File: config.mk
export PLATFORM = asap7
export DESIGN_NAME = ps2_keyboard_rx
export DESIGN_NICKNAME = d
export VERILOG_FILES = /design/src/rtl/ps2_pkg.sv /design/src/rtl/ps2_frame_rx.sv /design/src/rtl/ps2_keyboard_rx.sv
export SDC_FILE = /design/constraint.sdc
export NUM_CORES = 1
export LEC_CHECK = 0
export BUFFER_PORTS_ARGS = -buffer_cell BUFx2_ASAP7_75t_R
export CORE_ASPECT_RATIO = 1.2
export CORE_UTILIZATION = 50
export CORNER = WC
export DETAILED_ROUTE_END_ITERATION = 8
export PLACE_DENSITY = 0.7
export SYNTH_ARGS = -nofsm -noshare
export SYNTH_HDL_FRONTEND = slang
export SYNTH_SLANG_ARGS = --single-unit
File: constraint.sdc
# times in ps, capacitances in fF
create_clock -name clk -period 550 [get_ports clk]
set_input_delay 27.5 -clock clk [delete_from_list [all_inputs] [get_ports clk]]
set_output_delay 27.5 -clock clk [all_outputs]
set_load 3 [all_outputs]
File: src/rtl/ps2_pkg.sv
// Shared types and helpers for the PS/2 keyboard receiver.
// Frame states, scancode constants, event bundle, hex decoder.
package ps2_pkg;

  typedef enum logic [1:0] {
    ST_IDLE,
    ST_DATA,
    ST_PARITY,
    ST_STOP
  } frame_state_e;

  localparam logic [7:0] SC_EXT    = 8'hE0;
  localparam logic [7:0] SC_BREAK  = 8'hF0;
  localparam logic [7:0] SC_LSHIFT = 8'h12;
  localparam logic [7:0] SC_RSHIFT = 8'h59;

  typedef struct packed {
    logic       ext;
    logic       brk;
    logic [7:0] code;
  } ps2_event_t;

  // Active-high {g,f,e,d,c,b,a} pattern for one hex nibble.
  function automatic logic [6:0] hex_to_seg(input logic [3:0] h);
    logic [6:0] s;
    unique case (h)
      4'h0: s = 7'h3F;
      4'h1: s = 7'h06;
      4'h2: s = 7'h5B;
      4'h3: s = 7'h4F;
      4'h4: s = 7'h66;
      4'h5: s = 7'h6D;
      4'h6: s = 7'h7D;
      4'h7: s = 7'h07;
      4'h8: s = 7'h7F;
      4'h9: s = 7'h6F;
      4'hA: s = 7'h77;
      4'hB: s = 7'h7C;
      4'hC: s = 7'h39;
      4'hD: s = 7'h5E;
      4'hE: s = 7'h79;
      4'hF: s = 7'h71;
      default: s = 7'h00;
    endcase
    return s;
  endfunction

endpackage

File: src/rtl/ps2_frame_rx.sv
// PS/2 frame receiver: pin sync, clock glitch filter,
// 11-bit deframer with parity/stop checks and inter-edge timeout.
module ps2_frame_rx
  import ps2_pkg::*;
#(
  parameter int CLK_HZ     = 50_000_000,
  parameter int TIMEOUT_US = 200,
  parameter int FILTER_LEN = 8
) (
  input  logic       clk_i,
  input  logic       rst_i,
  input  logic       ps2_clk_i,
  input  logic       ps2_dat_i,
  output logic [7:0] data_o,
  output logic       data_valid_o,
  output logic       err_parity_o,
  output logic       err_frame_o
);

  localparam int TO_MAX = (CLK_HZ / 1_000_000) * TIMEOUT_US;
  localparam int TOW    = $clog2(TO_MAX + 1);
  localparam int FW     = $clog2(FILTER_LEN + 1);

  logic          clk_s1_q, clk_s2_q;
  logic          dat_s1_q, dat_s2_q;
  logic          flt_q;
  logic [FW-1:0] flt_cnt_q;
  logic          flt_chg;
  logic          fall;

  frame_state_e   state_q;
  logic [2:0]     bit_cnt_q;
  logic [7:0]     sh_q;
  logic           par_q;
  logic [TOW-1:0] to_cnt_q;
  logic [7:0]     data_q;
  logic           dv_q, ep_q, ef_q;

  assign flt_chg = (clk_s2_q != flt_q) &&
                   (flt_cnt_q == FW'(FILTER_LEN - 1));
  assign fall    = flt_chg && flt_q;

  // Two-flop sync on both pins; clock level accepted after a stable run.
  always_ff @(posedge clk_i) begin
    if (rst_i) begin
      clk_s1_q  <= 1'b1;
      clk_s2_q  <= 1'b1;
      dat_s1_q  <= 1'b1;
      dat_s2_q  <= 1'b1;
      flt_q     <= 1'b1;
      flt_cnt_q <= '0;
    end else begin
      clk_s1_q <= ps2_clk_i;
      clk_s2_q <= clk_s1_q;
      dat_s1_q <= ps2_dat_i;
      dat_s2_q <= dat_s1_q;
      if (clk_s2_q == flt_q) begin
        flt_cnt_q <= '0;
      end else if (flt_chg) begin
        flt_q     <= clk_s2_q;
        flt_cnt_q <= '0;
      end else begin
        flt_cnt_q <= flt_cnt_q + 1'b1;
      end
    end
  end

  // Frame FSM sampling data on filtered falling edges, plus timeout.
  always_ff @(posedge clk_i) begin
    if (rst_i) begin
      state_q   <= ST_IDLE;
      bit_cnt_q <= '0;
      sh_q      <= '0;
      par_q     <= 1'b0;
      to_cnt_q  <= '0;
      data_q    <= '0;
      dv_q      <= 1'b0;
      ep_q      <= 1'b0;
      ef_q      <= 1'b0;
    end else begin
      dv_q <= 1'b0;
      ep_q <= 1'b0;
      ef_q <= 1'b0;
      if (flt_chg || state_q == ST_IDLE) begin
        to_cnt_q <= '0;
      end else if (to_cnt_q == TOW'(TO_MAX - 1)) begin
        to_cnt_q <= '0;
        ef_q     <= 1'b1;
        state_q  <= ST_IDLE;
      end else begin
        to_cnt_q <= to_cnt_q + 1'b1;
      end
      if (fall) begin
        unique case (state_q)
          ST_IDLE: begin
            if (!dat_s2_q) begin
              state_q   <= ST_DATA;
              bit_cnt_q <= '0;
            end
          end
          ST_DATA: begin
            sh_q <= {dat_s2_q, sh_q[7:1]};
            if (bit_cnt_q == 3'd7) state_q <= ST_PARITY;
            bit_cnt_q <= bit_cnt_q + 1'b1;
          end
          ST_PARITY: begin
            par_q   <= dat_s2_q;
            state_q <= ST_STOP;
          end
          ST_STOP: begin
            if (!dat_s2_q) begin
              ef_q <= 1'b1;
            end else if (^{sh_q, par_q}) begin
              dv_q   <= 1'b1;
              data_q <= sh_q;
            end else begin
              ep_q <= 1'b1;
            end
            state_q <= ST_IDLE;
          end
          default: state_q <= ST_IDLE;
        endcase
      end
    end
  end

  assign data_o       = data_q;
  assign data_valid_o = dv_q;
  assign err_parity_o = ep_q;
  assign err_frame_o  = ef_q;

endmodule

File: src/rtl/ps2_keyboard_rx.sv
// PS/2 keyboard receiver top: prefix decode, shift tracking,
// FWFT event FIFO and hex 7-seg history of recent make codes.
module ps2_keyboard_rx
  import ps2_pkg::*;
#(
  parameter int CLK_HZ         = 50_000_000,
  parameter int FIFO_DEPTH     = 8,
  parameter int NUM_DIGITS     = 6,
  parameter int TIMEOUT_US     = 200,
  parameter int FILTER_LEN     = 8,
  parameter int SEG_ACTIVE_LOW = 1
) (
  input  logic                               clk,
  input  logic                               rst,
  input  logic                               PS2Clk,
  input  logic                               datai,
  output logic                               key_valid,
  input  logic                               key_ready,
  output logic [7:0]                         key_code,
  output logic                               key_ext,
  output logic                               key_break,
  output logic [$clog2(FIFO_DEPTH+1)-1:0]    fifo_count,
  output logic                               shift,
  output logic                               err_parity,
  output logic                               err_frame,
  output logic                               overflow,
  output logic [NUM_DIGITS*7-1:0]            seg
);

  localparam int AW   = $clog2(FIFO_DEPTH);
  localparam int CW   = $clog2(FIFO_DEPTH + 1);
  localparam int NH   = NUM_DIGITS / 2;
  localparam logic [6:0] INV = (SEG_ACTIVE_LOW != 0) ? 7'h7F : 7'h00;

  logic [7:0] rx_data;
  logic       rx_valid, rx_ep, rx_ef;

  ps2_frame_rx #(
    .CLK_HZ     (CLK_HZ),
    .TIMEOUT_US (TIMEOUT_US),
    .FILTER_LEN (FILTER_LEN)
  ) u_frame (
    .clk_i        (clk),
    .rst_i        (rst),
    .ps2_clk_i    (PS2Clk),
    .ps2_dat_i    (datai),
    .data_o       (rx_data),
    .data_valid_o (rx_valid),
    .err_parity_o (rx_ep),
    .err_frame_o  (rx_ef)
  );

  logic       ext_q, brk_q;
  ps2_event_t ev_q;
  logic       ev_valid_q;
  logic       shl_q, shr_q;

  // Fold E0/F0 prefixes into flags; any other byte closes an event.
  always_ff @(posedge clk) begin
    if (rst) begin
      ext_q      <= 1'b0;
      brk_q      <= 1'b0;
      ev_q       <= '0;
      ev_valid_q <= 1'b0;
    end else begin
      ev_valid_q <= 1'b0;
      if (rx_ep || rx_ef) begin
        ext_q <= 1'b0;
        brk_q <= 1'b0;
      end else if (rx_valid) begin
        unique case (1'b1)
          (rx_data == SC_EXT):   ext_q <= 1'b1;
          (rx_data == SC_BREAK): brk_q <= 1'b1;
          default: begin
            ev_q       <= '{ext: ext_q, brk: brk_q, code: rx_data};
            ev_valid_q <= 1'b1;
            ext_q      <= 1'b0;
            brk_q      <= 1'b0;
          end
        endcase
      end
    end
  end

  // Left/right shift state follows non-extended shift events.
  always_ff @(posedge clk) begin
    if (rst) begin
      shl_q <= 1'b0;
      shr_q <= 1'b0;
    end else if (ev_valid_q && !ev_q.ext) begin
      if (ev_q.code == SC_LSHIFT) shl_q <= !ev_q.brk;
      if (ev_q.code == SC_RSHIFT) shr_q <= !ev_q.brk;
    end
  end

  assign shift = shl_q | shr_q;

  ps2_event_t        mem_q [FIFO_DEPTH];
  logic [AW-1:0]     wr_q, rd_q;
  logic [CW-1:0]     cnt_q;
  logic              ovf_q;
  logic              full, empty, do_push, do_pop;
  ps2_event_t        head;

  assign empty   = (cnt_q == '0);
  assign full    = (cnt_q == CW'(FIFO_DEPTH));
  assign do_pop  = key_ready && !empty;
  assign do_push = ev_valid_q && (!full || do_pop);

  // Event storage; contents only matter where the count says so.
  always_ff @(posedge clk) begin
    if (do_push) mem_q[wr_q] <= ev_q;
  end

  // FIFO pointers, occupancy and sticky drop flag.
  always_ff @(posedge clk) begin
    if (rst) begin
      wr_q  <= '0;
      rd_q  <= '0;
      cnt_q <= '0;
      ovf_q <= 1'b0;
    end else begin
      if (do_push) wr_q <= wr_q + 1'b1;
      if (do_pop)  rd_q <= rd_q + 1'b1;
      case ({do_push, do_pop})
        2'b10:   cnt_q <= cnt_q + 1'b1;
        2'b01:   cnt_q <= cnt_q - 1'b1;
        default: cnt_q <= cnt_q;
      endcase
      if (ev_valid_q && full && !do_pop) ovf_q <= 1'b1;
    end
  end

  assign head       = mem_q[rd_q];
  assign key_valid  = !empty;
  assign key_code   = empty ? 8'h00 : head.code;
  assign key_ext    = !empty && head.ext;
  assign key_break  = !empty && head.brk;
  assign fifo_count = cnt_q;
  assign overflow   = ovf_q;
  assign err_parity = rx_ep;
  assign err_frame  = rx_ef;

  logic [7:0] hist_q [NH];
  logic [NH-1:0] hv_q;

  // Make events push the display history up by one byte.
  always_ff @(posedge clk) begin
    if (rst) begin
      for (int i = 0; i < NH; i++) hist_q[i] <= '0;
      hv_q <= '0;
    end else if (ev_valid_q && !ev_q.brk) begin
      for (int i = NH - 1; i > 0; i--) hist_q[i] <= hist_q[i-1];
      hist_q[0] <= ev_q.code;
      hv_q      <= {hv_q[NH-2:0], 1'b1};
    end
  end

  for (genvar i = 0; i < NUM_DIGITS; i++) begin : g_dig
    logic [3:0] nib;
    logic [6:0] raw;
    assign nib = (i % 2 == 1) ? hist_q[i/2][7:4] : hist_q[i/2][3:0];
    assign raw = hv_q[i/2] ? hex_to_seg(nib) : 7'h00;
    assign seg[7*i +: 7] = raw ^ INV;
  end

endmodule

==> metrics, run 1 <==
outcome completed; Synth async-reset ratio 0%; first-pass GRT wire length 3926 um; cells along the critical path BUFx4f -> NAND2x1 -> OA211x2 -> OR3x1 -> AND3x1 -> BUFx2; Post-route DRC 0; GR Overflow Total 0; Avg Inst Size Synth 0.1240 sq um; Hold Fails Final Rpt 0; leak pwr 2100 nW; Final Max Tran Viols 0; worst r2r src u_frame.to_cnt_q[0]$_SDFF_PP0_; number of filler cells placed in the layout 1477; worst-skew pair later-pin latency 128 ps; Area Overhead vs Synth 6.626%; total wire length 2434 um; Final period util 97.94%; # nets final 1133; gr usage total 8.479%; DPL Wire Length 1701 um; Main synth FF type DFFHQNx1; Total Neg Setup Slack 0 ps; Layout Utilization 54.19%; Compound-Gate Fraction of Synth Area 24.48%; Worst path max stage delay 118 ps; r2r endpoint u_frame.to_cnt_q[13]$_SDFF_PP0_; share of the synthesized area in the top cell type 38.46%; Core ar. 274.5 sq um; sequential share of the synthesized area 38.46%; clk slew on worst S/H paths 26 ps; placed cells 1230; IO Count 66; crit path to key_code[0]; Yosys reg bits 184; Initial Util 50.82%; VDD IR max 1.829 mV; CP Capture Type primary output; first-pass iteration count of the detailed router 7; # setup viols final 0; Root Buffer BUFx4; Clock Skew 9.068 ps; xor-xnor portion of the synthesized cell area 2.655%; Power Density 4735 nW/um^2; Area after DPL 141.5 sq um; max-cap violations 0; FMAX 1856 MHz; Worst Path Buf+Inv 2; CTS buffer count 17; Port Buffers 65; Simple-Gate Fraction of Synth Area 23.71%; relative max-transition margin 18.35%; Hold Crit Class in -> reg; n_diodes 0; main combinational cell family by area after synthesis compound AO/OA/AOI/OAI gates; vias in the first global route 8353; R2R depth 6; Vias 9136; Die H 20.30 um; crit path max fanout 26; area leader, netlist DFFHQNx1; data arrival time of the critical path 511 ps; Slew @ Worst Pin 261.3 ps; Avg WL per Cell 1.911 um; RSZ-0062 raised after global routing yes; Synth Net Count 1131; share of cells above drive strength 1 33.07%; Initial DRC Count 343; Clock Tree Buf Depth 2; final RePlAce weighted congestion 0.5434; synthesized instance count 1125; most frequent cell after synthesis DFFHQNx1; CP startpoint kind flip-flop; Post-Syn Area 139.5 sq um; design area 148.7 sq um; Post-DRT Antenna Nets 0; Clock Sinks 184; DIE AREA 350.1 sq um; H-Tree Level Count 4; WP data required 523 ps; cell family with the largest share of critical-path delay flip-flops; pin count of the biggest net entering global routing 41; WP depth 6; minimum clock period 538.7 ps; WS Path Type reg -> out; CTS tree done; Commonest cells post-synth DFFHQNx1, NAND2x1, INVx1; slowest cell on the critical path DFFHQNx3; Die Width 17.25 um; # rows 67; synth unique cells 29; YS warnings 1; Worst R2R Setup Slack 52 ps; largest cells by area after synthesis DFFHQNx1, NAND2x1, BUFx2; final non-filler cell total 1274; Vias/cell 7.171; area share of fa/ha/maj cells after synthesis 0.7107%
==> timing repair <==
action	CTS	global route
hold buffers	10	0
pin swaps	0	2
gates resized for setup	5	13
setup endpoints to repair	10	10
hold endpoints to repair	18	0
setup buffers	2	0
==> kinds of logic after synthesis <==
| group | Yosys count |
|---|---|
| flops | 184 |
| buf+inv | 239 |
| simple gates | 372 |
| compound gates | 300 |
| xor+xnor | 23 |
| fa+ha+maj | 7 |
==> how the worst min path moves through the flow <==
| stage | from | endpoint | slack (ps) | depth (start not counted) |
|---|---|---|---|---|
| finish | rst | u_frame.data_o[7]$_SDFFE_PP0P_ | 3 | 3 |
| global route | rst | u_frame.data_o[7]$_SDFFE_PP0P_ | 3 | 3 |
| CTS | rst | u_frame.data_o[7]$_SDFFE_PP0P_ | 1 | 3 |
| detailed placement | u_frame.dat_s1_q$_SDFF_PP1_ | u_frame.dat_s2_q$_SDFF_PP1_ | 69 | 1 |
| global placement | datai | u_frame.dat_s1_q$_SDFF_PP1_ | 69 | 2 |
| floorplan | PS2Clk | u_frame.clk_s1_q$_SDFF_PP1_ | 44 | 1 |
==> routing by layer <==
layer / part of all wire (%) / vias up / GRT usage (%) / routed length (um)
M7: 0 / - / 0 / 0
M6: 0 / 0 / 0 / 0
M5: 2.4 / 0 / 2.103 / 58
M4: 4.9 / 63 / 1.763 / 120
M3: 53 / 314 / 18.81 / 1293
M2: 40 / 4980 / 18.14 / 962
M1: - / 3779 / - / -
==> through the flow <==
| step | hold WS (ps) | total power (W) | worst slack [ps] |
|---|---|---|---|
| floorplan | 43.86 | 0.0004316 | 52.60 |
| CTS | 1.435 | 0.0007028 | 2.741 |
| global placement | 69.18 | 0.0004496 | 62.41 |
| finish | 3.087 | 0.0007043 | 11.33 |
| global route | 2.801 | 0.0007225 | -5.759 |
| detailed placement | 68.57 | 0.0004501 | 58.37 |
==> state kept, by name (all words and copies together), names as in the netlist, 3 cells and up, named ones only <==
register           cells
u_frame.bit_cnt_q      3
u_frame.flt_cnt_q      4
hist_q                24
rd_q                   3
fifo_count             4
mem_q                 80
u_frame.to_cnt_q      14
hv_q                   3
u_frame.data_o         8
u_frame.sh_q           8
ev_q                  10
wr_q                   3
==> power by group <==
group | internal, W | switching, W
Clock | 0.000140 | 0.000119
Combinational | 0.0000577 | 0.0000625
Sequential | 0.000319 | 0.00000433
Total | 0.000517 | 0.000185
==> layout by cell type (no fill, tap or decap), types with 18 or more instances in the layout <==
cell	count
DFFHQNx1	182
NAND2x1	141
INVx1	119
BUFx2	88
OA21x2	72
AO21x1	68
OA211x2	65
AND2x2	62
AND3x1	57
OR3x1	46
AO221x1	36
NOR2x1	33
OAI22x1	26
AOI21x1	18
BUFx10	18
==> tightest hold or removal path: cells and delay by family <==
kind,cells,cell delay [ps]
buffers and inverters,2,89
AO/OA/AOI/OAI,1,27
==> area by class of cell <==
type | instances | area [sq um] | area share [%]
Timing Repair Buffer | 102 | 8.136 | 5.470
Clock inverter | 10 | 1.356 | 0.9116
Sequential cell | 184 | 53.70 | 36.10
Clock buffer | 22 | 4.447 | 2.990
Inverter | 120 | 5.263 | 3.539
Tap cell | 134 | 3.907 | 2.627
Multi-Input combinational cell | 702 | 71.94 | 48.36
No activity file was read; power rests on OpenSTA's default activity.
==> run 2, diff against run 1 <==
--- a/config.mk
+++ b/config.mk
@@ -6,11 +6,13 @@
 export NUM_CORES = 1
 export LEC_CHECK = 0
 export BUFFER_PORTS_ARGS = -buffer_cell BUFx2_ASAP7_75t_R
+export CELL_PAD_IN_SITES_DETAIL_PLACEMENT = 0
+export CELL_PAD_IN_SITES_GLOBAL_PLACEMENT = 1
 export CORE_ASPECT_RATIO = 1.2
-export CORE_UTILIZATION = 50
+export CORE_UTILIZATION = 49
 export CORNER = WC
 export DETAILED_ROUTE_END_ITERATION = 8
-export PLACE_DENSITY = 0.7
+export PLACE_DENSITY_LB_ADDON = 0.1
 export SYNTH_ARGS = -nofsm -noshare
 export SYNTH_HDL_FRONTEND = slang
 export SYNTH_SLANG_ARGS = --single-unit
==> run 2 against run 1 <==
  * The run now ends with setup timing unresolved
  * Critical path depth down 1
  * Global-route usage rose by 0.42 points
  * Sequential share of layout area shrank 0.50 points
  * Setup slack lost 11 ps
  * Clock skew is 0.87 ps higher
  * First-iteration DRC count fell by 48%
  * Clock power barely moved
  * Maximum frequency fell by 2.1%
  * Worst hold slack gained 6.3 ps
  * Largest power group unchanged
==> metrics, run 2 (synthesis gave the netlist of run 1 again) <==
Port Buffers 65; Final period util 100.0%; Vias/cell 7.235; failing checks setup timing; data arrival time of the critical path 523 ps; total wire length 2584 um; n_diodes 0; relative max-transition margin 18.76%; Initial DRC Count 179; Clock Tree Buf Depth 2; # nets final 1151; gr usage total 8.894%; clk slew on worst S/H paths 26 ps; worst hold slack 9.400 ps; Clock Skew 9.937 ps; part of the power in registers 44.7%; Total Power 0.0007240 W; CTS buffer count 17; RSZ-0062 raised after global routing yes; final setup margin -0.1512 ps; Slew @ Worst Pin 260.0 ps; leak pwr 2149 nW; Hold Fails Final Rpt 0; Initial Util 49.54%; Hold Crit Class in -> reg; vias in the first global route 8637; Vias 9362; Final Max Tran Viols 0; Worst path max stage delay 94 ps; worst-skew pair later-pin latency 127 ps; biggest regs mem_q (80), hist_q (24), u_frame.to_cnt_q (14); DPL Wire Length 1812 um; P_int 0.0005307 W; Die H 20.48 um; most used cell, CP OA211x2; slowest cell on the critical path DFFHQNx2; CP startpoint kind flip-flop; GR Overflow Total 0; max-cap violations 0; crit path max fanout 38; Clk pwr share 36.1%; # rows 68; Area Overhead vs Synth 8.121%; minimum clock period 550.2 ps; largest register by flop count mem_q; Post-DRT Antenna Nets 0; placed cells 1242; most common cell after layout, fill and taps aside DFFHQNx1; DIE AREA 356.4 sq um; combinational power share 19.2%; Post-route DRC 0; cells along the critical path BUFx5 -> OA211x2 -> OR3x1 -> OA211x2 -> BUFx6f; Avg WL per Cell 1.997 um; sw power 0.0001911 W; Total Neg Setup Slack -0.1512 ps; switching part of the total 26.40%; Root Buffer BUFx4; FMAX 1818 MHz; IO Count 66; Clock Sinks 184; first-pass GRT wire length 4129 um; pin count of the biggest net entering global routing 41; WP data required 523 ps; # setup viols final 1; Die Width 17.40 um; WS Path Type reg -> out; design area 150.8 sq um; CTS tree done; first-pass iteration count of the detailed router 4; Core ar. 281.6 sq um; H-Tree Level Count 4; VDD IR max 1.885 mV; final RePlAce weighted congestion 0.5466; Area after DPL 142.5 sq um; share of cells above drive strength 1 34.11%; Worst R2R Setup Slack 55 ps; Power Density 4800 nW/um^2; CP Capture Type primary output; max reg flops 80; commonest non-fill, non-tap cells in the layout DFFHQNx1, NAND2x1, INVx1; outcome finished, violations left; final non-filler cell total 1294
[run 2: critical path, delay by kind of cell, from the launching register on]
| kind | cells | cell delay (ps) |
|---|---|---|
| simple gates | 1 | 45 |
| flops | 1 | 94 |
| compound gates | 2 | 142 |
| buf+inv | 2 | 95 |
[run 2: metal layers]
| metal | vias to the layer above | wire length, um | global-route usage [%] |
|---|---|---|---|
| M1 | 3816 | - | - |
| M2 | 5185 | 1051 | 19.65 |
| M3 | 308 | 1357 | 19.49 |
| M4 | 53 | 122 | 1.867 |
| M5 | 0 | 53 | 1.838 |
| M6 | 0 | 0 | 0 |
| M7 | - | 0 | 0 |
[run 2: path summary, 6_finish.rpt]
| path | start | to | depth (start not counted) |
|---|---|---|---|
| worst max-delay path | flip-flop | key_code[4] | 5 |
| worst min-delay path | key_ready | overflow$_SDFFE_PP0P_ | 5 |
| worst min register to register | u_frame.clk_s1_q$_SDFF_PP1_ | u_frame.clk_s2_q$_SDFF_PP1_ | 1 |
| worst max register to register | u_frame.to_cnt_q[4]$_SDFF_PP0_ | u_frame.to_cnt_q[13]$_SDFF_PP0_ | 6 |
[run 2: power by group through the flow]
stage / Combinational (W) / Clock, W / Sequential (W)
6_report: 0.000139 / 0.000261 / 0.000324
5_1_grt: 0.000145 / 0.000274 / 0.000324
4_1_cts: 0.000135 / 0.000264 / 0.000324
3_5_place_dp: 0.000118 / 0 / 0.000337
2_1_floorplan: 0.0000978 / 0 / 0.000334
3_3_place_gp: 0.000118 / 0 / 0.000337
[run 2: cell type report]
class / count / area [sq um]
Timing Repair Buffer: 120 / 10.09
Multi-Input combinational cell: 702 / 71.94
Sequential cell: 184 / 53.70
Inverter: 120 / 5.263
Fill cell: 1556 / 130.7
Tap cell: 136 / 3.966
Clock buffer: 23 / 4.564
Clock inverter: 9 / 1.312
[run 2: stage by stage]
step                util [%]  setup slack (ps)
floorplan                  -             52.60
global route           53.57            -11.84
detailed placement     50.60             56.82
global placement       50.60             58.73
CTS                    53.40            0.1448
finish                 53.57           -0.1512
[run 2: timing repair]
item                                    in CTS  in global routing
hold endpoints to repair                     8                  0
pin swaps                                    0                  2
setup buffers                                8                  0
hold buffers                                12                  0
gates resized for setup                      9                 13
endpoints found under the setup margin      10                 10
